$ cat config.mk
export PLATFORM = asap7
export DESIGN_NAME = approx_alu_seq
export DESIGN_NICKNAME = d
export VERILOG_FILES = /design/src/rtl/approx_alu_seq.sv
export SDC_FILE = /design/constraint.sdc
export NUM_CORES = 1
export LEC_CHECK = 0
export BUFFER_PORTS_ARGS = -buffer_cell BUFx2_ASAP7_75t_R
export CORE_AREA = 1 1 13.8 15.3
export CORNER = TC
export DETAILED_ROUTE_END_ITERATION = 8
export DIE_AREA = 0 0 14.8 16.3
export HOLD_SLACK_MARGIN = 6.0
export PLACE_DENSITY = 0.86
export REMOVE_ABC_BUFFERS = 1
export SYNTH_ARGS = -nofsm -noshare
export SYNTH_HDL_FRONTEND = slang
export SYNTH_SLANG_ARGS = --single-unit
$ cat constraint.sdc
# times in ps, capacitances in fF
create_clock -name clk -period 1150 [get_ports clk]
set_input_delay 115 -clock clk [delete_from_list [all_inputs] [get_ports clk]]
set_output_delay 115 -clock clk [all_outputs]
set_load 2 [all_outputs]
$ cat src/rtl/approx_alu_seq.sv
// Sequential ALU with a lower-part-OR approximate adder (LOA) and an
// iterative shift-add multiplier that reuses the same adder each cycle.
module approx_alu_seq #(
    parameter int WIDTH = 16,
    parameter int K     = 4,
    parameter int MW    = 8
) (
    input  logic             clk,
    input  logic             rst,
    input  logic             in_valid,
    output logic             in_ready,
    input  logic [WIDTH-1:0] a,
    input  logic [WIDTH-1:0] b,
    input  logic [2:0]       sel,
    input  logic             approx_en,
    output logic             out_valid,
    input  logic             out_ready,
    output logic [WIDTH:0]   y
);

    // state | meaning
    // IDLE  | waiting for an operation, in_ready=1
    // MUL   | one shift-add iteration per cycle, inputs ignored
    // HOLD  | y valid, held until out_ready; may accept the next op on drain

    localparam int SW = $clog2(WIDTH);
    localparam int CW = (MW > 1) ? $clog2(MW) : 1;
    localparam int AW = 2 * MW;

    localparam logic [WIDTH:0] ONE   = 1;
    localparam logic [WIDTH:0] KMASK = (ONE << K) - ONE;
    localparam logic [WIDTH:0] KTOP  = KMASK ^ (KMASK >> 1);

    localparam logic [2:0] OP_ADD = 3'b000;
    localparam logic [2:0] OP_MUL = 3'b001;
    localparam logic [2:0] OP_AND = 3'b010;
    localparam logic [2:0] OP_OR  = 3'b011;
    localparam logic [2:0] OP_XOR = 3'b100;
    localparam logic [2:0] OP_NOT = 3'b101;
    localparam logic [2:0] OP_SHL = 3'b110;
    localparam logic [2:0] OP_SHR = 3'b111;

    typedef enum logic [1:0] {
        IDLE = 2'd0,
        MUL  = 2'd1,
        HOLD = 2'd2
    } state_t;

    state_t state, state_nxt;

    logic [MW-1:0]  ma_q;
    logic [MW-1:0]  mb_q;
    logic           apx_q;
    logic [AW-1:0]  acc_q;
    logic [CW-1:0]  cnt_q;
    logic [WIDTH:0] y_q;

    logic           accept;
    logic           last_iter;
    logic [WIDTH:0] alu_res;
    logic [AW-1:0]  addend;
    logic [AW-1:0]  acc_sum;
    logic [AW-1:0]  acc_step;

    // Operands are zero-extended by one bit so the top bit of the sum is the carry-out.
    function automatic logic [WIDTH:0] loa(input logic [WIDTH:0] x,
                                           input logic [WIDTH:0] z,
                                           input logic           apx);
        logic [WIDTH:0] m;
        logic [WIDTH:0] t;
        logic [WIDTH:0] s;
        m = apx ? KMASK : '0;
        t = apx ? KTOP  : '0;
        s = (x & ~m) + (z & ~m) + ((|(x & z & t)) ? (t << 1) : '0);
        return s | ((x | z) & m);
    endfunction

    always_comb begin
        alu_res = '0;
        case (sel)
            OP_ADD:  alu_res = loa({1'b0, a}, {1'b0, b}, approx_en);
            OP_AND:  alu_res = {1'b0, a & b};
            OP_OR:   alu_res = {1'b0, a | b};
            OP_XOR:  alu_res = {1'b0, a ^ b};
            OP_NOT:  alu_res = {1'b0, ~a};
            OP_SHL:  alu_res = {1'b0, (a << b[SW-1:0])};
            OP_SHR:  alu_res = {1'b0, (a >> b[SW-1:0])};
            default: alu_res = '0;
        endcase
    end

    always_comb begin
        addend    = AW'(ma_q) << cnt_q;
        acc_sum   = AW'(loa((WIDTH+1)'(acc_q), (WIDTH+1)'(addend), apx_q));
        acc_step  = mb_q[cnt_q] ? acc_sum : acc_q;
        last_iter = (cnt_q == CW'(MW - 1));
    end

    always_ff @(posedge clk) begin
        if (rst) begin
            state <= IDLE;
        end else begin
            state <= state_nxt;
        end
    end

    always_comb begin
        state_nxt = state;
        in_ready  = 1'b0;
        out_valid = 1'b0;
        case (state)
            IDLE: begin
                in_ready = 1'b1;
                if (in_valid) begin
                    state_nxt = (sel == OP_MUL) ? MUL : HOLD;
                end
            end
            MUL: begin
                if (last_iter) begin
                    state_nxt = HOLD;
                end
            end
            HOLD: begin
                out_valid = 1'b1;
                if (out_ready) begin
                    in_ready = 1'b1;
                    if (in_valid) begin
                        state_nxt = (sel == OP_MUL) ? MUL : HOLD;
                    end else begin
                        state_nxt = IDLE;
                    end
                end
            end
            default: state_nxt = IDLE;
        endcase
    end

    assign accept = in_valid && in_ready;

    // On a mul accepted during a drain, y_q keeps the old value; out_valid is low in MUL.
    always_ff @(posedge clk) begin
        if (rst) begin
            ma_q  <= '0;
            mb_q  <= '0;
            apx_q <= 1'b0;
            acc_q <= '0;
            cnt_q <= '0;
            y_q   <= '0;
        end else if (accept) begin
            ma_q  <= a[MW-1:0];
            mb_q  <= b[MW-1:0];
            apx_q <= approx_en;
            acc_q <= '0;
            cnt_q <= '0;
            if (sel != OP_MUL) begin
                y_q <= alu_res;
            end
        end else if (state == MUL) begin
            acc_q <= acc_step;
            if (last_iter) begin
                cnt_q <= '0;
                y_q   <= (WIDTH+1)'(acc_step);
            end else begin
                cnt_q <= cnt_q + CW'(1);
            end
        end
    end

    assign y = y_q;

endmodule

$ cat asap7_excerpts/config.mk
# Excerpt of asap7/config.mk
# The design's config.mk overrides what is set with ?=.
export DONT_USE_CELLS          = *x1p*_ASAP7* *xp*_ASAP7*
export DONT_USE_CELLS          += SDF* ICG*
export IO_PLACER_H             ?= M4
export IO_PLACER_V             ?= M5
export MIN_ROUTING_LAYER       ?= M2
export MIN_CLK_ROUTING_LAYER   ?= M4
export MAX_ROUTING_LAYER       ?= M7
$ cat asap7_excerpts/tech.lef
# Excerpt of asap7/lef/asap7_tech_1x_201209.lef
LAYER M1
  TYPE ROUTING ;
  DIRECTION VERTICAL ;
  PITCH 0.036 ;
  WIDTH 0.018 ;
END M1
LAYER M2
  TYPE ROUTING ;
  DIRECTION HORIZONTAL ;
  WIDTH 0.018 ;
  PITCH 0.045 0.036 ;
END M2
LAYER M3
  TYPE ROUTING ;
  DIRECTION VERTICAL ;
  PITCH 0.036 ;
  WIDTH 0.018 ;
END M3
LAYER M4
  TYPE ROUTING ;
  DIRECTION HORIZONTAL ;
  PITCH 0.048 ;
  WIDTH 0.024 ;
END M4
LAYER M5
  TYPE ROUTING ;
  DIRECTION VERTICAL ;
  PITCH 0.048 ;
  WIDTH 0.024 ;
END M5
LAYER M6
  TYPE ROUTING ;
  DIRECTION HORIZONTAL ;
  PITCH 0.064 ;
  WIDTH 0.032 ;
END M6
LAYER M7
  TYPE ROUTING ;
  DIRECTION VERTICAL ;
  PITCH 0.064 ;
  WIDTH 0.032 ;
  TYPE ROUTING ;
  DIRECTION VERTICAL ;
END M7
# Excerpt of asap7/lef/asap7sc7p5t_28_R_1x_220121a.lef
SITE asap7sc7p5t
  CLASS CORE ;
  SIZE 0.054 BY 0.270 ;
END asap7sc7p5t
$ cat asap7_excerpts/setRC.tcl
# Excerpt of asap7/setRC.tcl
# Resistance in kohm and capacitance in fF, per um of wire. Final timing uses extracted values instead.
set_layer_rc -layer M2 -resistance 4.62311E-02 -capacitance 1.84542E-01
set_layer_rc -layer M3 -resistance 3.63251E-02 -capacitance 1.53955E-01
set_layer_rc -layer M4 -resistance 2.03083E-02 -capacitance 1.89434E-01
set_layer_rc -layer M5 -resistance 1.93005E-02 -capacitance 1.71593E-01
set_layer_rc -layer M6 -resistance 1.18619E-02 -capacitance 1.76146E-01
set_layer_rc -layer M7 -resistance 1.25311E-02 -capacitance 1.47030E-01
set_wire_rc -signal -resistance 3.23151E-02 -capacitance 1.73323E-01
set_wire_rc -clock -resistance 5.13971E-02 -capacitance 1.44549E-01
$ cat asap7_excerpts/cells.lib
/* Parts of the Liberty data used for synthesis and timing (excerpt, values as in the source). It
   holds, for a selection of cell families, the type with the most instances after synthesis of the
   first run. It also covers part of the worst setup path after synthesis of the first run. Delay
   tables are given for some arcs of that path, cut to the rows and columns near its slews and
   loads. Of an arc's conditions, only those that set its delay on the path are kept. The other
   tables are samples, cut to their first index points. All files have the units and conditions of
   the first. Everything else is left out. */
/* asap7/lib/NLDM/asap7sc7p5t_AO_RVT_TT_nldm_211120.lib.gz */
library (asap7sc7p5t_AO_RVT_TT_nldm_211120) {
  delay_model : table_lookup;
  capacitive_load_unit (1,ff);
  leakage_power_unit : "1pW";
  time_unit : "1ps";
  voltage_unit : "1V";
  nom_temperature : 25;
  nom_voltage : 0.7;
  operating_conditions (PVT_0P7V_25C) {
    process : 1;
    temperature : 25;
    voltage : 0.7;
  }
  power_lut_template (power_template_7x7_x1) {
    variable_1 : input_transition_time;
    variable_2 : total_output_net_capacitance;
  }
  cell (AO21x1_ASAP7_75t_R) {
    area : 0.08748;
    leakage_power () {
      value : 121.333;
    }
    pin (Y) {
      direction : output;
      function : "(A1 * A2) + (B)";
      internal_power () {
        related_pin : "B";
        when : "(!A1 * !A2)";
        rise_power (power_template_7x7_x1) {
          index_1 ("5, 10, 20");
          index_2 ("0.72, 1.44");
          values ( \
            "0.101072, 0.105126", \
            "0.096912, 0.100737", \
            "0.092836, 0.0960597" \
          );
        }
      }
    }
    pin (A1) {
      direction : input;
      capacitance : 0.556025;
    }
    pin (A2) {
      direction : input;
      capacitance : 0.57002;
    }
    pin (B) {
      direction : input;
      capacitance : 0.570737;
    }
  }
}
/* asap7/lib/NLDM/asap7sc7p5t_INVBUF_RVT_TT_nldm_220122.lib.gz */
library (asap7sc7p5t_INVBUF_RVT_TT_nldm_211120) {
  lu_table_template (delay_template_7x7_x1) {
    variable_1 : input_net_transition;
    variable_2 : total_output_net_capacitance;
  }
  cell (BUFx2_ASAP7_75t_R) {
    area : 0.0729;
    pin (Y) {
      direction : output;
      function : "A";
      timing () {
        related_pin : "A";
        timing_sense : positive_unate;
        timing_type : combinational;
        cell_fall (delay_template_7x7_x1) {
          index_1 ("5, 10");
          index_2 ("2.88, 5.76, 11.52");
          values ( \
            "21.5177, 26.7805, 36.4587", \
            "23.2247, 28.4881, 38.1668" \
          );
        }
      }
    }
    pin (A) {
      direction : input;
      capacitance : 0.534279;
    }
  }
  cell (INVx1_ASAP7_75t_R) {
    area : 0.04374;
    leakage_power () {
      value : 51.1588;
    }
    pin (Y) {
      direction : output;
      function : "!A";
    }
    pin (A) {
      direction : input;
      capacitance : 0.619928;
    }
  }
}
/* asap7/lib/NLDM/asap7sc7p5t_OA_RVT_TT_nldm_211120.lib.gz */
library (asap7sc7p5t_OA_RVT_TT_nldm_211120) {
  lu_table_template (delay_template_7x7_x1) {
    variable_1 : input_net_transition;
    variable_2 : total_output_net_capacitance;
  }
  cell (OA211x2_ASAP7_75t_R) {
    area : 0.11664;
    leakage_power () {
      value : 158.446;
    }
    pin (Y) {
      direction : output;
      function : "(A1 * B * C) + (A2 * B * C)";
    }
    pin (A1) {
      direction : input;
      capacitance : 0.488092;
    }
    pin (A2) {
      direction : input;
      capacitance : 0.516908;
    }
    pin (B) {
      direction : input;
      capacitance : 0.393812;
    }
    pin (C) {
      direction : input;
      capacitance : 0.404454;
    }
  }
  cell (OAI21x1_ASAP7_75t_R) {
    area : 0.11664;
    pin (Y) {
      direction : output;
      function : "(!A1 * !A2) + (!B)";
      timing () {
        related_pin : "A2";
        timing_sense : negative_unate;
        timing_type : combinational;
        cell_rise (delay_template_7x7_x1) {
          index_1 ("5, 10, 20");
          index_2 ("0.72, 1.44");
          values ( \
            "10.3322, 13.1683", \
            "11.6909, 14.5349", \
            "14.1583, 17.2087" \
          );
        }
      }
    }
    pin (A1) {
      direction : input;
      capacitance : 1.1124;
    }
    pin (A2) {
      direction : input;
      capacitance : 0.952497;
    }
    pin (B) {
      direction : input;
      capacitance : 1.25069;
    }
  }
}
/* asap7/lib/NLDM/asap7sc7p5t_SIMPLE_RVT_TT_nldm_211120.lib.gz */
library (asap7sc7p5t_SIMPLE_RVT_TT_nldm_211120) {
  lu_table_template (delay_template_7x7_x1) {
    variable_1 : input_net_transition;
    variable_2 : total_output_net_capacitance;
  }
  cell (FAx1_ASAP7_75t_R) {
    area : 0.20412;
    pin (CON) {
      direction : output;
      function : "(!A * !B) + (!A * !CI) + (!B * !CI)";
      timing () {
        related_pin : "CI";
        timing_sense : negative_unate;
        timing_type : combinational;
        when : "(!A * B)";
        cell_rise (delay_template_7x7_x1) {
          index_1 ("5, 10, 20");
          index_2 ("0.72, 1.44, 2.88");
          values ( \
            "18.5292, 24.3588, 35.7799", \
            "20.0723, 25.8776, 37.3081", \
            "23.0903, 28.9828, 40.3977" \
          );
        }
      }
    }
    pin (SN) {
      direction : output;
      function : "(A * B * !CI) + (A * !B * CI) + (!A * B * CI) + (!A * !B * !CI)";
    }
    pin (A) {
      direction : input;
      capacitance : 1.82696;
    }
    pin (B) {
      direction : input;
      capacitance : 1.99671;
    }
    pin (CI) {
      direction : input;
      capacitance : 1.49446;
    }
  }
  cell (NOR3x1_ASAP7_75t_R) {
    area : 0.16038;
    pin (Y) {
      direction : output;
      function : "(!A * !B * !C)";
      timing () {
        related_pin : "B";
        timing_sense : negative_unate;
        timing_type : combinational;
        cell_fall (delay_template_7x7_x1) {
          index_1 ("10, 20");
          index_2 ("0.72, 1.44");
          values ( \
            "12.1447, 14.6416", \
            "15.4353, 18.0565" \
          );
        }
      }
    }
    pin (A) {
      direction : input;
      capacitance : 1.31584;
    }
    pin (B) {
      direction : input;
      capacitance : 1.27821;
    }
    pin (C) {
      direction : input;
      capacitance : 1.2352;
    }
  }
  cell (OR2x2_ASAP7_75t_R) {
    area : 0.08748;
    pin (Y) {
      direction : output;
      function : "(A) + (B)";
      timing () {
        related_pin : "A";
        timing_sense : positive_unate;
        timing_type : combinational;
        cell_fall (delay_template_7x7_x1) {
          index_1 ("10, 20, 40");
          index_2 ("1.44, 2.88");
          values ( \
            "24.6665, 28.09", \
            "27.2694, 30.695", \
            "31.9169, 35.3714" \
          );
        }
      }
    }
    pin (A) {
      direction : input;
      capacitance : 0.506717;
    }
    pin (B) {
      direction : input;
      capacitance : 0.520764;
    }
  }
  cell (XOR2x2_ASAP7_75t_R) {
    area : 0.16038;
    pin (Y) {
      direction : output;
      function : "(A * !B) + (!A * B)";
      timing () {
        related_pin : "A";
        timing_sense : negative_unate;
        timing_type : combinational;
        when : "B";
        cell_rise (delay_template_7x7_x1) {
          index_1 ("10, 20, 40, 80");
          index_2 ("1.44, 2.88");
          values ( \
            "33.7981, 37.603", \
            "37.0541, 40.8184", \
            "42.2355, 46.0374", \
            "49.7168, 53.4988" \
          );
        }
      }
    }
    pin (A) {
      direction : input;
      capacitance : 0.920837;
    }
    pin (B) {
      direction : input;
      capacitance : 0.972031;
    }
  }
}
# [Use of the excerpt's cells after synthesis of the first run]
[synth_cells_by_type] lib_cell="AO21x1" n=116 area_um2=10.148
[synth_cells_by_type] lib_cell="INVx1" n=97 area_um2=4.243
[synth_cells_by_type] lib_cell="OA211x2" n=81 area_um2=9.448
[synth_cells_by_type] lib_cell="BUFx2" n=76 area_um2=5.540
[synth_cells_by_type] lib_cell="XOR2x2" n=27 area_um2=4.330
[synth_cells_by_type] lib_cell="OR2x2" n=27 area_um2=2.362
[synth_cells_by_type] lib_cell="OAI21x1" n=16 area_um2=1.866
[synth_cells_by_type] lib_cell="NOR3x1" n=7 area_um2=1.123
[synth_cells_by_type] lib_cell="FAx1" n=4 area_um2=0.816
[synth_cells_by_type] lib_cell="types not in the excerpt (37)" n=596 area_um2=74.868
[synth_cells_by_type] lib_cell="all cells" n=1047 area_um2=114.745

# [Slew, load and delay along the worst setup path after synthesis of the first run]
# OpenSTA, ideal clock, no wires.
[synth_path_start] kind="in2reg" port_arrival_ps=115.0
[synth_arcs] lib_cell="BUFx2" pins="A->Y" edges="fall->fall" input_transition_ps=0.0 load_fF=4.90 arc_delay_ps=23.5 t_out_ps=138.5
[synth_arcs] lib_cell="XOR2x2" pins="B->Y" edges="fall->rise" input_transition_ps=20.8 load_fF=1.49 arc_delay_ps=38.1 t_out_ps=176.6
[synth_arcs] lib_cell="XNOR2x2" pins="B->Y" edges="rise->fall" input_transition_ps=13.0 load_fF=1.95 arc_delay_ps=37.7 t_out_ps=214.3
[synth_arcs] lib_cell="AO31x2" pins="A2->Y" edges="fall->fall" input_transition_ps=13.7 load_fF=1.88 arc_delay_ps=22.4 t_out_ps=236.8
[synth_arcs] lib_cell="FAx1" pins="CI->CON" edges="fall->rise" input_transition_ps=10.8 load_fF=1.57 arc_delay_ps=27.1 t_out_ps=263.9
[synth_arcs] lib_cell="MAJx2" pins="A->Y" edges="rise->rise" input_transition_ps=47.6 load_fF=0.96 arc_delay_ps=32.7 t_out_ps=296.6
[synth_arcs] lib_cell="MAJx2" pins="C->Y" edges="rise->rise" input_transition_ps=11.8 load_fF=2.17 arc_delay_ps=26.7 t_out_ps=323.3
[synth_arcs] lib_cell="NOR3x1" pins="B->Y" edges="rise->fall" input_transition_ps=16.0 load_fF=0.57 arc_delay_ps=13.6 t_out_ps=336.9
[synth_arcs] lib_cell="AO21x1" pins="B->Y" edges="fall->fall" input_transition_ps=22.8 load_fF=1.25 arc_delay_ps=27.5 t_out_ps=364.3
[synth_arcs] lib_cell="AO32x1" pins="A2->Y" edges="fall->fall" input_transition_ps=13.4 load_fF=1.25 arc_delay_ps=32.7 t_out_ps=397.0
[synth_arcs] lib_cell="AO32x1" pins="A2->Y" edges="fall->fall" input_transition_ps=15.4 load_fF=2.05 arc_delay_ps=36.5 t_out_ps=433.5
[synth_arcs] lib_cell="XOR2x2" pins="A->Y" edges="fall->rise" input_transition_ps=20.5 load_fF=0.83 arc_delay_ps=35.6 t_out_ps=469.0
[synth_arcs] lib_cell="AOI221x1" pins="A2->Y" edges="rise->fall" input_transition_ps=10.1 load_fF=0.51 arc_delay_ps=15.4 t_out_ps=484.4
[synth_arcs] lib_cell="OR2x2" pins="A->Y" edges="fall->fall" input_transition_ps=24.2 load_fF=0.95 arc_delay_ps=27.1 t_out_ps=511.5
[synth_arcs] lib_cell="OAI21x1" pins="A2->Y" edges="fall->rise" input_transition_ps=9.7 load_fF=0.56 arc_delay_ps=11.0 t_out_ps=522.5
[synth_capture] arrival_ps=522.5 required_ps=1129.3 slack_ps=606.8

==> reports/summary.txt, run 1 <==
Worst hold start = y[11]$_SDFFE_PP0P_
Final Util = 0.654
Vias in the first global route = 8,498
Area grow syn2layout = 1.97%
Most frequent cells in the layout = AO21x1 (116), INVx1 (97), OA211x2 (81)
Final net count = 1,078
Starting Density = 0.641
Sequential fraction of the synthesis area = 0.140
Setup TNS = 0 ps
Int Power = 115 uW
Vias per Instance = 8.43
H-tree depth = 2
Die area = 241 um2
DR DRC count = 0
Crit path launch type = input pin
Cells after synthesis = 1,047
Antenna cells = 0
Avg Synthesized Cell Area = 0.110 um2
Cell accounting for the most synthesized area = DFFHQNx1
Worst Skew = 6.51 ps
Fmax = 1750 MHz
CTS Buffer Depth = 2
Leakage = 0.103 uW
Most common cell after layout, fill and taps aside = AO21x1
Critical Path Source = b[1]
Top-area cell type share of the netlist area = 0.140
First-pass GRT wire length = 4.09 mm
Post-DP HPWL = 2.03 mm
Max-cap violations = 0
CTS Sinks = 55
Clock Tree Root = BUFx4
RSZ-0062 raised after global routing = false
NetSw = 68.5 uW
Gpl congestion = 0.589
CP Max Fanout = 51
Overall routing resource usage = 0.129
Switch share = 0.372
ANT nets after route = 0
Max_slew headroom = 0.305
Core footprint = 179 um2
Period utilization = 0.497
Synthesized cell area = 115 um2
Final wirelength = 2.58 mm
IR drop worst, VDD = 0.700 mV
Pin count of the biggest net entering global routing = 53
Worst Tran Pin Value = 222 ps
WL/cell = 2.27 um
WP data arrival = 618 ps
Async SR Flop Fraction = 0
Final setup fails = 0
Comb power frac = 0.483
Prevailing post-synth register cell = DFFHQNx1
Pre-antenna DRT Iters = 6
Pins Over Slew Limit = 0
Crit end category = register
Clock network fraction of total power = 0.174
Io pins = 59
Hold Buf Count CTS = 0
DR vias = 9,597
Worst EP required = 1197 ps
Area contributors post-synth = DFFHQNx1 (14%), AO21x1 (8.8%), OA211x2 (8.2%)
Number of synthesized register bits = 55
Grt total ovfl = 0
Worst-path clk slew = 29 ps
Die Width = 14.8 um
CP Class = in2reg
Worst Hold Class = reg2reg
Setup Fix Bufs, Post-CTS = 0
Row cnt = 52
Worst reg2reg startpoint = cnt_q[1]$_SDFFE_PP0P_
Reg power frac = 0.343
Synth warnings = 1
Status = completed
Synth unique cells = 46
Power per cell area = 1570 nW/um2
Port Buffers = 58
Fraction of layout cells with a size suffix above 1 = 0.402
TritonCTS clock tree = built
Num CTS Buffers = 5
Worst skew pair latency = 62 ps
Final Hold Fails = 0
Post-CTS Resized = 0
Initial drt markers = 238
Die Y = 16.3 um
Minimum clock period = 572 ps
## cells by family after synthesis
family / count (synthesis) / share of synthesized area
and+or+nand+nor: 366 / 0.292
AOI/OAI and AO/OA: 359 / 0.359
buffers and inverters: 184 / 0.0945
xor gates and xnor gates: 67 / 0.0939
DFF: 55 / 0.140
adders and majority gates: 16 / 0.0208
## layout make-up
class                   instances  area [um2]
clock inverters                 2       0.175
well taps                     104        3.03
clock buffers                   6       0.714
inverters                     100        4.43
flip-flops and latches         55        16.0
multi-input cells             808        87.9
fillers                       990        61.9
repair buffers                 64        4.75
## power by group through the flow
| stage | sequential [uW] | combinational (uW) | clock (uW) |
|---|---|---|---|
| final | 63.1 | 88.9 | 32.0 |
| after global routing | 63.2 | 92.1 | 33.1 |
| after CTS | 63.1 | 87.9 | 31.9 |
| after detailed placement | 65.5 | 87.7 | 0 |
| after global placement | 65.5 | 86.9 | 0 |
| after floorplan | 65.2 | 68.8 | 0 |
## worst paths after layout
path | endpoint | slack [ps] | cells after the start
setup / recovery | y[14]$_SDFFE_PP0P_ | 578 | 16
hold reg to reg | y[11]$_SDFFE_PP0P_ | 65 | 2
setup reg to reg | y[13]$_SDFFE_PP0P_ | 615 | 12
hold / removal | y[11]$_SDFFE_PP0P_ | 65 | 2
## synth_stat cells (all sizes together) (37+ instances only)
master / n
BUF: 84
NAND2: 82
AND2: 79
NOR2: 37
AO21: 116
AND3: 57
OA21: 53
OA211: 81
INV: 100
OR3: 43
DFFHQN: 55
XNOR2: 40
## critical path, stage by stage
cell and delay (ps):
BUFx2 13, BUFx3 57, OR2x2 47, AND4x1 46
AO31x2 32, FAx1 24, MAJx2 35, MAJx2 32
NOR3x1 14, AO21x1 26, AO32x1 31, AO32x1 34
XOR2x2 26, AOI221x1 16, OR2x2 29, OAI21x1 11
## state kept, by name, indices dropped and copies added, names as in the netlist
signal  cells
acc_q      16
apx_q       1
cnt_q       3
ma_q        8
mb_q        8
state       2
y          17
## routing by layer
layer	routed length, um	vias up	GRT usage
M1	-	3669	-
M2	854	5184	0.291
M3	1380	686	0.289
M4	298	58	0.0169
M5	51	0	0.0210
M6	0	0	0
M7	0	-	0
## per-stage QoR
| step | cell area [um2] | setup slack [ps] | power [uW] | cells | hold WS (ps) |
|---|---|---|---|---|---|
| floorplan | 108 | 593 | 134 | 963 | 61.3 |
| global route | 117 | 575 | 188 | 1139 | 68.5 |
| detailed placement | 116 | 527 | 153 | 1131 | 66.0 |
| CTS | 117 | 596 | 183 | 1139 | 65.7 |
| finish | 117 | 578 | 184 | 1139 | 65.2 |
| global placement | 116 | 532 | 152 | 1131 | 65.9 |
(Power assumes the default switching activity.)
==> run 2: changes to the inputs <==
Settings changed: CORE_AREA 1 1 13.8 15.3 to 1 1 14 15.5, DIE_AREA 0 0 14.8 16.3 to 0 0 15 16.5, PLACE_DENSITY 0.86 to 0.83.
Clock period 1150 ps to 530 ps, I/O delays scaled along.
==> run 2 against run 1 <==
- final cell count rose by 1.1%
- sequential share of layout area is 0.17 points lower
- clock power rose by 120%
- first-iteration DRC count grew 39%
- highest routed layer unchanged
- die area is 2.6% higher
- sequential power increased by 120%
- critical path depth down 5
- combinational power increased by 120%
- largest cell class unchanged
==> reports/summary.txt, run 2 (synthesis results as in run 1) <==
Status = completed
M3 WL = 1.40 mm (+1.8%)
Gpl congestion = 0.586 (-0.49%)
Crit end category = register
Fraction of layout cells with a size suffix above 1 = 0.408 (+0.00629)
CTS Sinks = 55 (unchanged)
Pins Over Slew Limit = 0 (unchanged)
DR vias = 9,554 (-0.45%)
Int Power = 246 uW (+110%)
Worst EP required = 579 ps (-618 ps)
Num CTS Buffers = 5 (unchanged)
Worst Skew = 6.49 ps (-0.0222 ps)
Clock network fraction of total power = 0.175 (about the same)
Largest register FFs = 17 (unchanged)
Max-cap violations = 0 (unchanged)
WP data arrival = 536 ps (-82 ps)
Final cell count without fillers = 1,152 (+1.1%)
Pin count of the biggest net entering global routing = 50 (-5.7%)
Most frequent cells in the layout = AO21x1 (116), INVx1 (97), OA211x2 (81)
Port Buffers = 58 (unchanged)
Die Y = 16.5 um (+1.2%)
DR DRC count = 0 (unchanged)
Area grow syn2layout = 3.25%
Starting Density = 0.619 (-0.0226)
Die Width = 15 um (+1.4%)
Clock Tree Root = BUFx4
Fmax = 2050 MHz
ANT nets after route = 0 (unchanged)
DRT M2 WL = 866 um (+1.4%)
Initial drt markers = 331 (+39%)
NetSw = 155 uW (+130%)
Worst skew pair latency = 64 ps (+2 ps)
CTS Buffer Depth = 2 (unchanged)
Final Hold Fails = 0 (unchanged)
Routed length on M4 = 300 um (+0.67%)
Final setup fails = 0 (unchanged)
CP Class = reg2reg
Io pins = 59 (unchanged)
Crit path launch type = register
Post-DP HPWL = 2.11 mm (+3.9%)
Reg power frac = 0.341 (-0.002)
Leakage = 0.105 uW (+2.1%)
Worst Tran Pin Value = 196 ps (-26.7 ps)
Worst Hold Class = in2reg
RSZ-0062 raised after global routing = false
Power per cell area = 3390 nW/um2 (+120%)
Most common cell after layout, fill and taps aside = AO21x1
Pre-antenna DRT Iters = 4 (-2)
IR drop worst, VDD = 1.91 mV (+170%)
Worst-path clk slew = 38 ps (+9 ps)
H-tree depth = 2 (unchanged)
Inst Count DP = 1,143 (+1.1%)
Minimum clock period = 488 ps
Final-layout fill cell count = 1,076 (+8.7%)
Grt total ovfl = 0 (unchanged)
Switch share = 0.386 (+0.0139)
TritonCTS clock tree = built
Final wirelength = 2.65 mm (+2.6%)
Core footprint = 185 um2 (+3.7%)
Max_slew headroom = 0.389 (+0.0835)
Period utilization = 0.920
Area after DPL = 117 um2 (+1.1%)
WL/cell = 2.30 um (+1.4%)
CP Max Fanout = 14 (-73%)
Die area = 248 um2 (+2.6%)
Row cnt = 53 (+1.9%)
Final net count = 1,089 (+1.0%)
Vias per Instance = 8.29 (-1.6%)
Vias in the first global route = 8,499 (+0.012%)
Fin area = 118 um2 (+1.3%)
Setup TNS = 0 ps (unchanged)
First-pass GRT wire length = 4.17 mm (+2.1%)
Comb power frac = 0.485 (+0.002)
Overall routing resource usage = 0.128 (-0.00102)
Setup Fix Bufs, Post-CTS = 0 (unchanged)
Antenna cells = 0 (unchanged)
run 2: cell types whose count changed in the layout (fill, tap and decap cells not counted), sizes merged:
cell	before	now
BUF	70	80
CKINVDC	0	1
run 2: layout make-up:
class,instances,area [um2],area share
multi-input cells,808,87.9,0.742
clock buffers,5,0.510,0.00431
inverters,100,4.43,0.0374
flip-flops and latches,55,16.0,0.135
repair buffers,75,5.99,0.0506
well taps,106,3.09,0.0261
clock inverters,3,0.554,0.00468
run 2: power by group through the flow:
stage / Combinational, uW / Sequential (uW) / Clock [uW]
6_report: 195 / 137 / 70.2
5_1_grt: 202 / 137 / 73.2
4_1_cts: 193 / 137 / 69.7
3_5_place_dp: 192 / 142 / 0
3_3_place_gp: 191 / 142 / 0
2_1_floorplan: 149 / 142 / 0
run 2: what timing repair did:
| action | in CTS | in global routing |
|---|---|---|
| hold buffers | 0 | 1 |
| hold endpoints to repair | 0 | 1 |
| resized for setup | 0 | 0 |
| setup endpoints to repair | 0 | 0 |
run 2: routing by layer:
| metal | up-vias | track usage | share of wire |
|---|---|---|---|
| M7 | - | 0 | 0 |
| M6 | 0 | 0 | 0 |
| M5 | 0 | 0.0272 | 0.030 |
| M4 | 67 | 0.0143 | 0.11 |
| M3 | 704 | 0.293 | 0.53 |
| M2 | 5095 | 0.278 | 0.33 |
| M1 | 3688 | - | - |
run 2: final timing paths:
kind | from | endpoint | depth (start not counted) | slack (ps)
worst max register to register | cnt_q[1]$_SDFFE_PP0P_ | y[11]$_SDFFE_PP0P_ | 11 | 42
worst max-delay path | cnt_q[1]$_SDFFE_PP0P_ | y[11]$_SDFFE_PP0P_ | 11 | 42
worst min register to register | y[14]$_SDFFE_PP0P_ | y[14]$_SDFFE_PP0P_ | 2 | 65
worst min-delay path | out_ready | state[1]$_SDFFE_PP0P_ | 3 | 13
run 2: per-stage QoR:
stage / util / total power, uW / setup WS [ps] / hold slack, ps
after floorplan: - / 291 / -27.3 / 47.7
after global placement: 0.633 / 333 / 33.2 / 66.6
after detailed placement: 0.633 / 335 / 30.3 / 66.9
after CTS: 0.638 / 399 / 43.2 / 7.86
after global routing: 0.639 / 412 / 24.1 / 12.4
final: 0.639 / 402 / 42.3 / 13.0
run 2: critical path, cell delays in order, from the launching register on:
cell      delay (ps)
DFFHQNx1          76
INVx2             38
AOI21x1           47
AOI221x1          44
OR4x1             54
AOI221x1          25
OA31x2            41
AO31x2            33
XNOR2x2           39
AO21x1            26
AO32x1            35
OAI21x1           13
==> run 3: changes to the inputs <==
==> constraint.sdc (replaced) <==
# times in ps, capacitances in fF
create_clock -name clk -period 530 [get_ports clk]
set_input_delay 0 -clock clk [delete_from_list [all_inputs] [get_ports clk]]
set_output_delay 0 -clock clk [all_outputs]
set_load 2 [all_outputs]
==> run 3 against run 2 <==
- clock power is 1% higher
- global-route usage increased by 0.081 points
- combinational power about the same
- via count up 1.8%
- worst setup slack got worse by 4.7 ps
- sequential power about the same
- power increased by 0.66%
==> reports/summary.txt, run 3 (synthesis results as in run 1) <==
Status = completed
Power per cell area = 3370 nW/um2 (-0.52%)
Post-DP HPWL = 2.09 mm (-0.70%)
Crit path launch type = register
Starting Density = 0.619 (unchanged)
Final wirelength = 2.68 mm (+1.1%)
R2r endpoint = y[13]$_SDFFE_PP0P_
Clock Tree Root = BUFx4
DR DRC count = 0 (unchanged)
Worst reg2reg startpoint = cnt_q[1]$_SDFFE_PP0P_
Die area = 248 um2 (unchanged)
Final net count = 1,110 (+1.9%)
Worst R2R Setup Slack = 38 ps (-5 ps)
RSZ-0062 raised after global routing = false
ANT nets after route = 0 (unchanged)
Crit end category = register
Overall routing resource usage = 0.129 (+0.000809)
Antenna cells = 0 (unchanged)
Minimum clock period = 492 ps (+4.71 ps)
Largest register FFs = 17 (unchanged)
WP data arrival = 543 ps (+7 ps)
Worst-path clk slew = 38 ps (about the same)
R2R depth = 12 (+1)
TritonCTS clock tree = built
Gpl congestion = 0.587 (about the same)
Fmax = 2030 MHz (-0.96%)
Final Hold Fails = 0 (unchanged)
Inst Count DP = 1,142 (-0.087%)
Max-cap violations = 0 (unchanged)
Worst setup slack after layout = 37.5 ps (-4.71 ps)
Worst EP required = 581 ps (+2 ps)
CP Class = reg2reg
Worst skew pair latency = 65 ps (about the same)
Pre-antenna DRT Iters = 4 (unchanged)
Io pins = 59 (unchanged)
Worst hold start = b[3]
Worst Hold Class = in2reg
Port Buffers = 58 (unchanged)
Most common cell after layout, fill and taps aside = AO21x1
H-tree depth = 2 (unchanged)
Vias in the first global route = 8,470 (-0.34%)
Fraction of layout cells with a size suffix above 1 = 0.420 (+0.0116)
Die Y = 16.5 um (unchanged)
Worst hold margin = 6.78 ps (-6.24 ps)
WL/cell = 2.28 um (-0.75%)
Dpl ws = 46.9 ps (+16.6 ps)
Num CTS Buffers = 5 (unchanged)
Vias per Instance = 8.29 (about the same)
Pins Over Slew Limit = 0 (unchanged)
Post-CTS Resized = 0 (unchanged)
Row cnt = 53 (unchanged)
Setup Fix Bufs, Post-CTS = 0 (unchanged)
Hold path cells = 4 (+1)
Final cell count without fillers = 1,173 (+1.8%)
Grt total ovfl = 0 (unchanged)
Final setup fails = 0 (unchanged)
Final-layout fill cell count = 1,043 (-3.1%)
Pin count of the biggest net entering global routing = 47 (-6.0%)
CTS Sinks = 55 (unchanged)
Period utilization = 0.929 (+0.00889)
Max_slew headroom = 0.392 (+0.00361)
Leakage = 0.106 uW (+0.83%)
Final Util = 0.646 (+0.00763)
Final Power = 404 uW (+0.66%)
CP Max Fanout = 14 (unchanged)
CTS Buffer Depth = 2 (unchanged)
Area grow syn2layout = 4.48%
Initial drt markers = 288 (-13%)
Hold Path Sink = mb_q[3]$_SDFFE_PP0P_
IR drop worst, VDD = 1.40 mV (-27%)
Core footprint = 185 um2 (unchanged)
Worst Tran Pin Value = 194 ps (-1.16 ps)
DR vias = 9,725 (+1.8%)
Worst Skew = 6.74 ps (+0.250 ps)
Most frequent cells in the layout = AO21x1 (116), INVx1 (97), OA211x2 (81), BUFx2 (81), NAND2x1 (80)
Die Width = 15 um (unchanged)
First-pass GRT wire length = 4.15 mm (-0.58%)
run 3: power breakdown:
| group | internal (uW) | total, uW | switching [uW] | leakage (uW) |
|---|---|---|---|---|
| logic | 94.8 | 196 | 102 | 0.0927 |
| clock network | 22.0 | 70.9 | 48.9 | 0.00108 |
| registers | 131 | 137 | 5.94 | 0.0123 |
| total | 248 | 404 | 156 | 0.106 |
run 3: worst max-delay path: stages (launching register included):
cell	delay (ps)
DFFHQNx1	60
BUFx3	31
INVx2	30
AOI21x1	44
AOI221x1	44
OR4x1	52
AOI221x1	26
OA31x2	43
AO31x2	33
OR4x1	21
AND5x1	45
OA221x2	24
OA21x2	21
run 3: layout make-up:
cell class	count	area, um2	share of cell area
multi-input cells	808	87.9	0.733
clock buffers	5	0.510	0.00426
well taps	106	3.09	0.0258
clock inverters	3	0.744	0.00620
repair buffers	96	7.22	0.0602
flip-flops and latches	55	16.0	0.134
inverters	100	4.43	0.0370
run 3: what timing repair did:
item / in CTS / in global routing
hold buffers: 22 / 1
hold endpoints to repair: 14 / 1
setup endpoints to repair: 0 / 0
run 3: per-layer routing:
metal	GRT usage	wire [um]
M4	0.0136	312
M2	0.277	876
M6	0	0
M5	0.0267	66
M7	0	0
M3	0.299	1420
run 3: worst max-delay path by stage:
| stage | from | end | slack (ps) | cells past startpoint |
|---|---|---|---|---|
| finish | cnt_q[1]$_SDFFE_PP0P_ | y[13]$_SDFFE_PP0P_ | 38 | 12 |
| global route | cnt_q[1]$_SDFFE_PP0P_ | y[13]$_SDFFE_PP0P_ | 25 | 12 |
| CTS | cnt_q[2]$_SDFFE_PP0P_ | y[13]$_SDFFE_PP0P_ | 43 | 11 |
| detailed placement | cnt_q[1]$_SDFFE_PP0P_ | y[13]$_SDFFE_PP0P_ | 47 | 12 |
| global placement | cnt_q[1]$_SDFFE_PP0P_ | y[11]$_SDFFE_PP0P_ | 54 | 12 |
| floorplan | cnt_q[1]$_SDFFE_PP0P_ | y[14]$_SDFFE_PP0P_ | -27 | 11 |
run 3: per-stage QoR:
step | area (um2) | TNS [ps]
2_1_floorplan | 108 | -270
3_3_place_gp | 117 | 0
3_5_place_dp | 117 | 0
4_1_cts | 120 | 0
5_1_grt | 120 | 0
6_report | 120 | 0
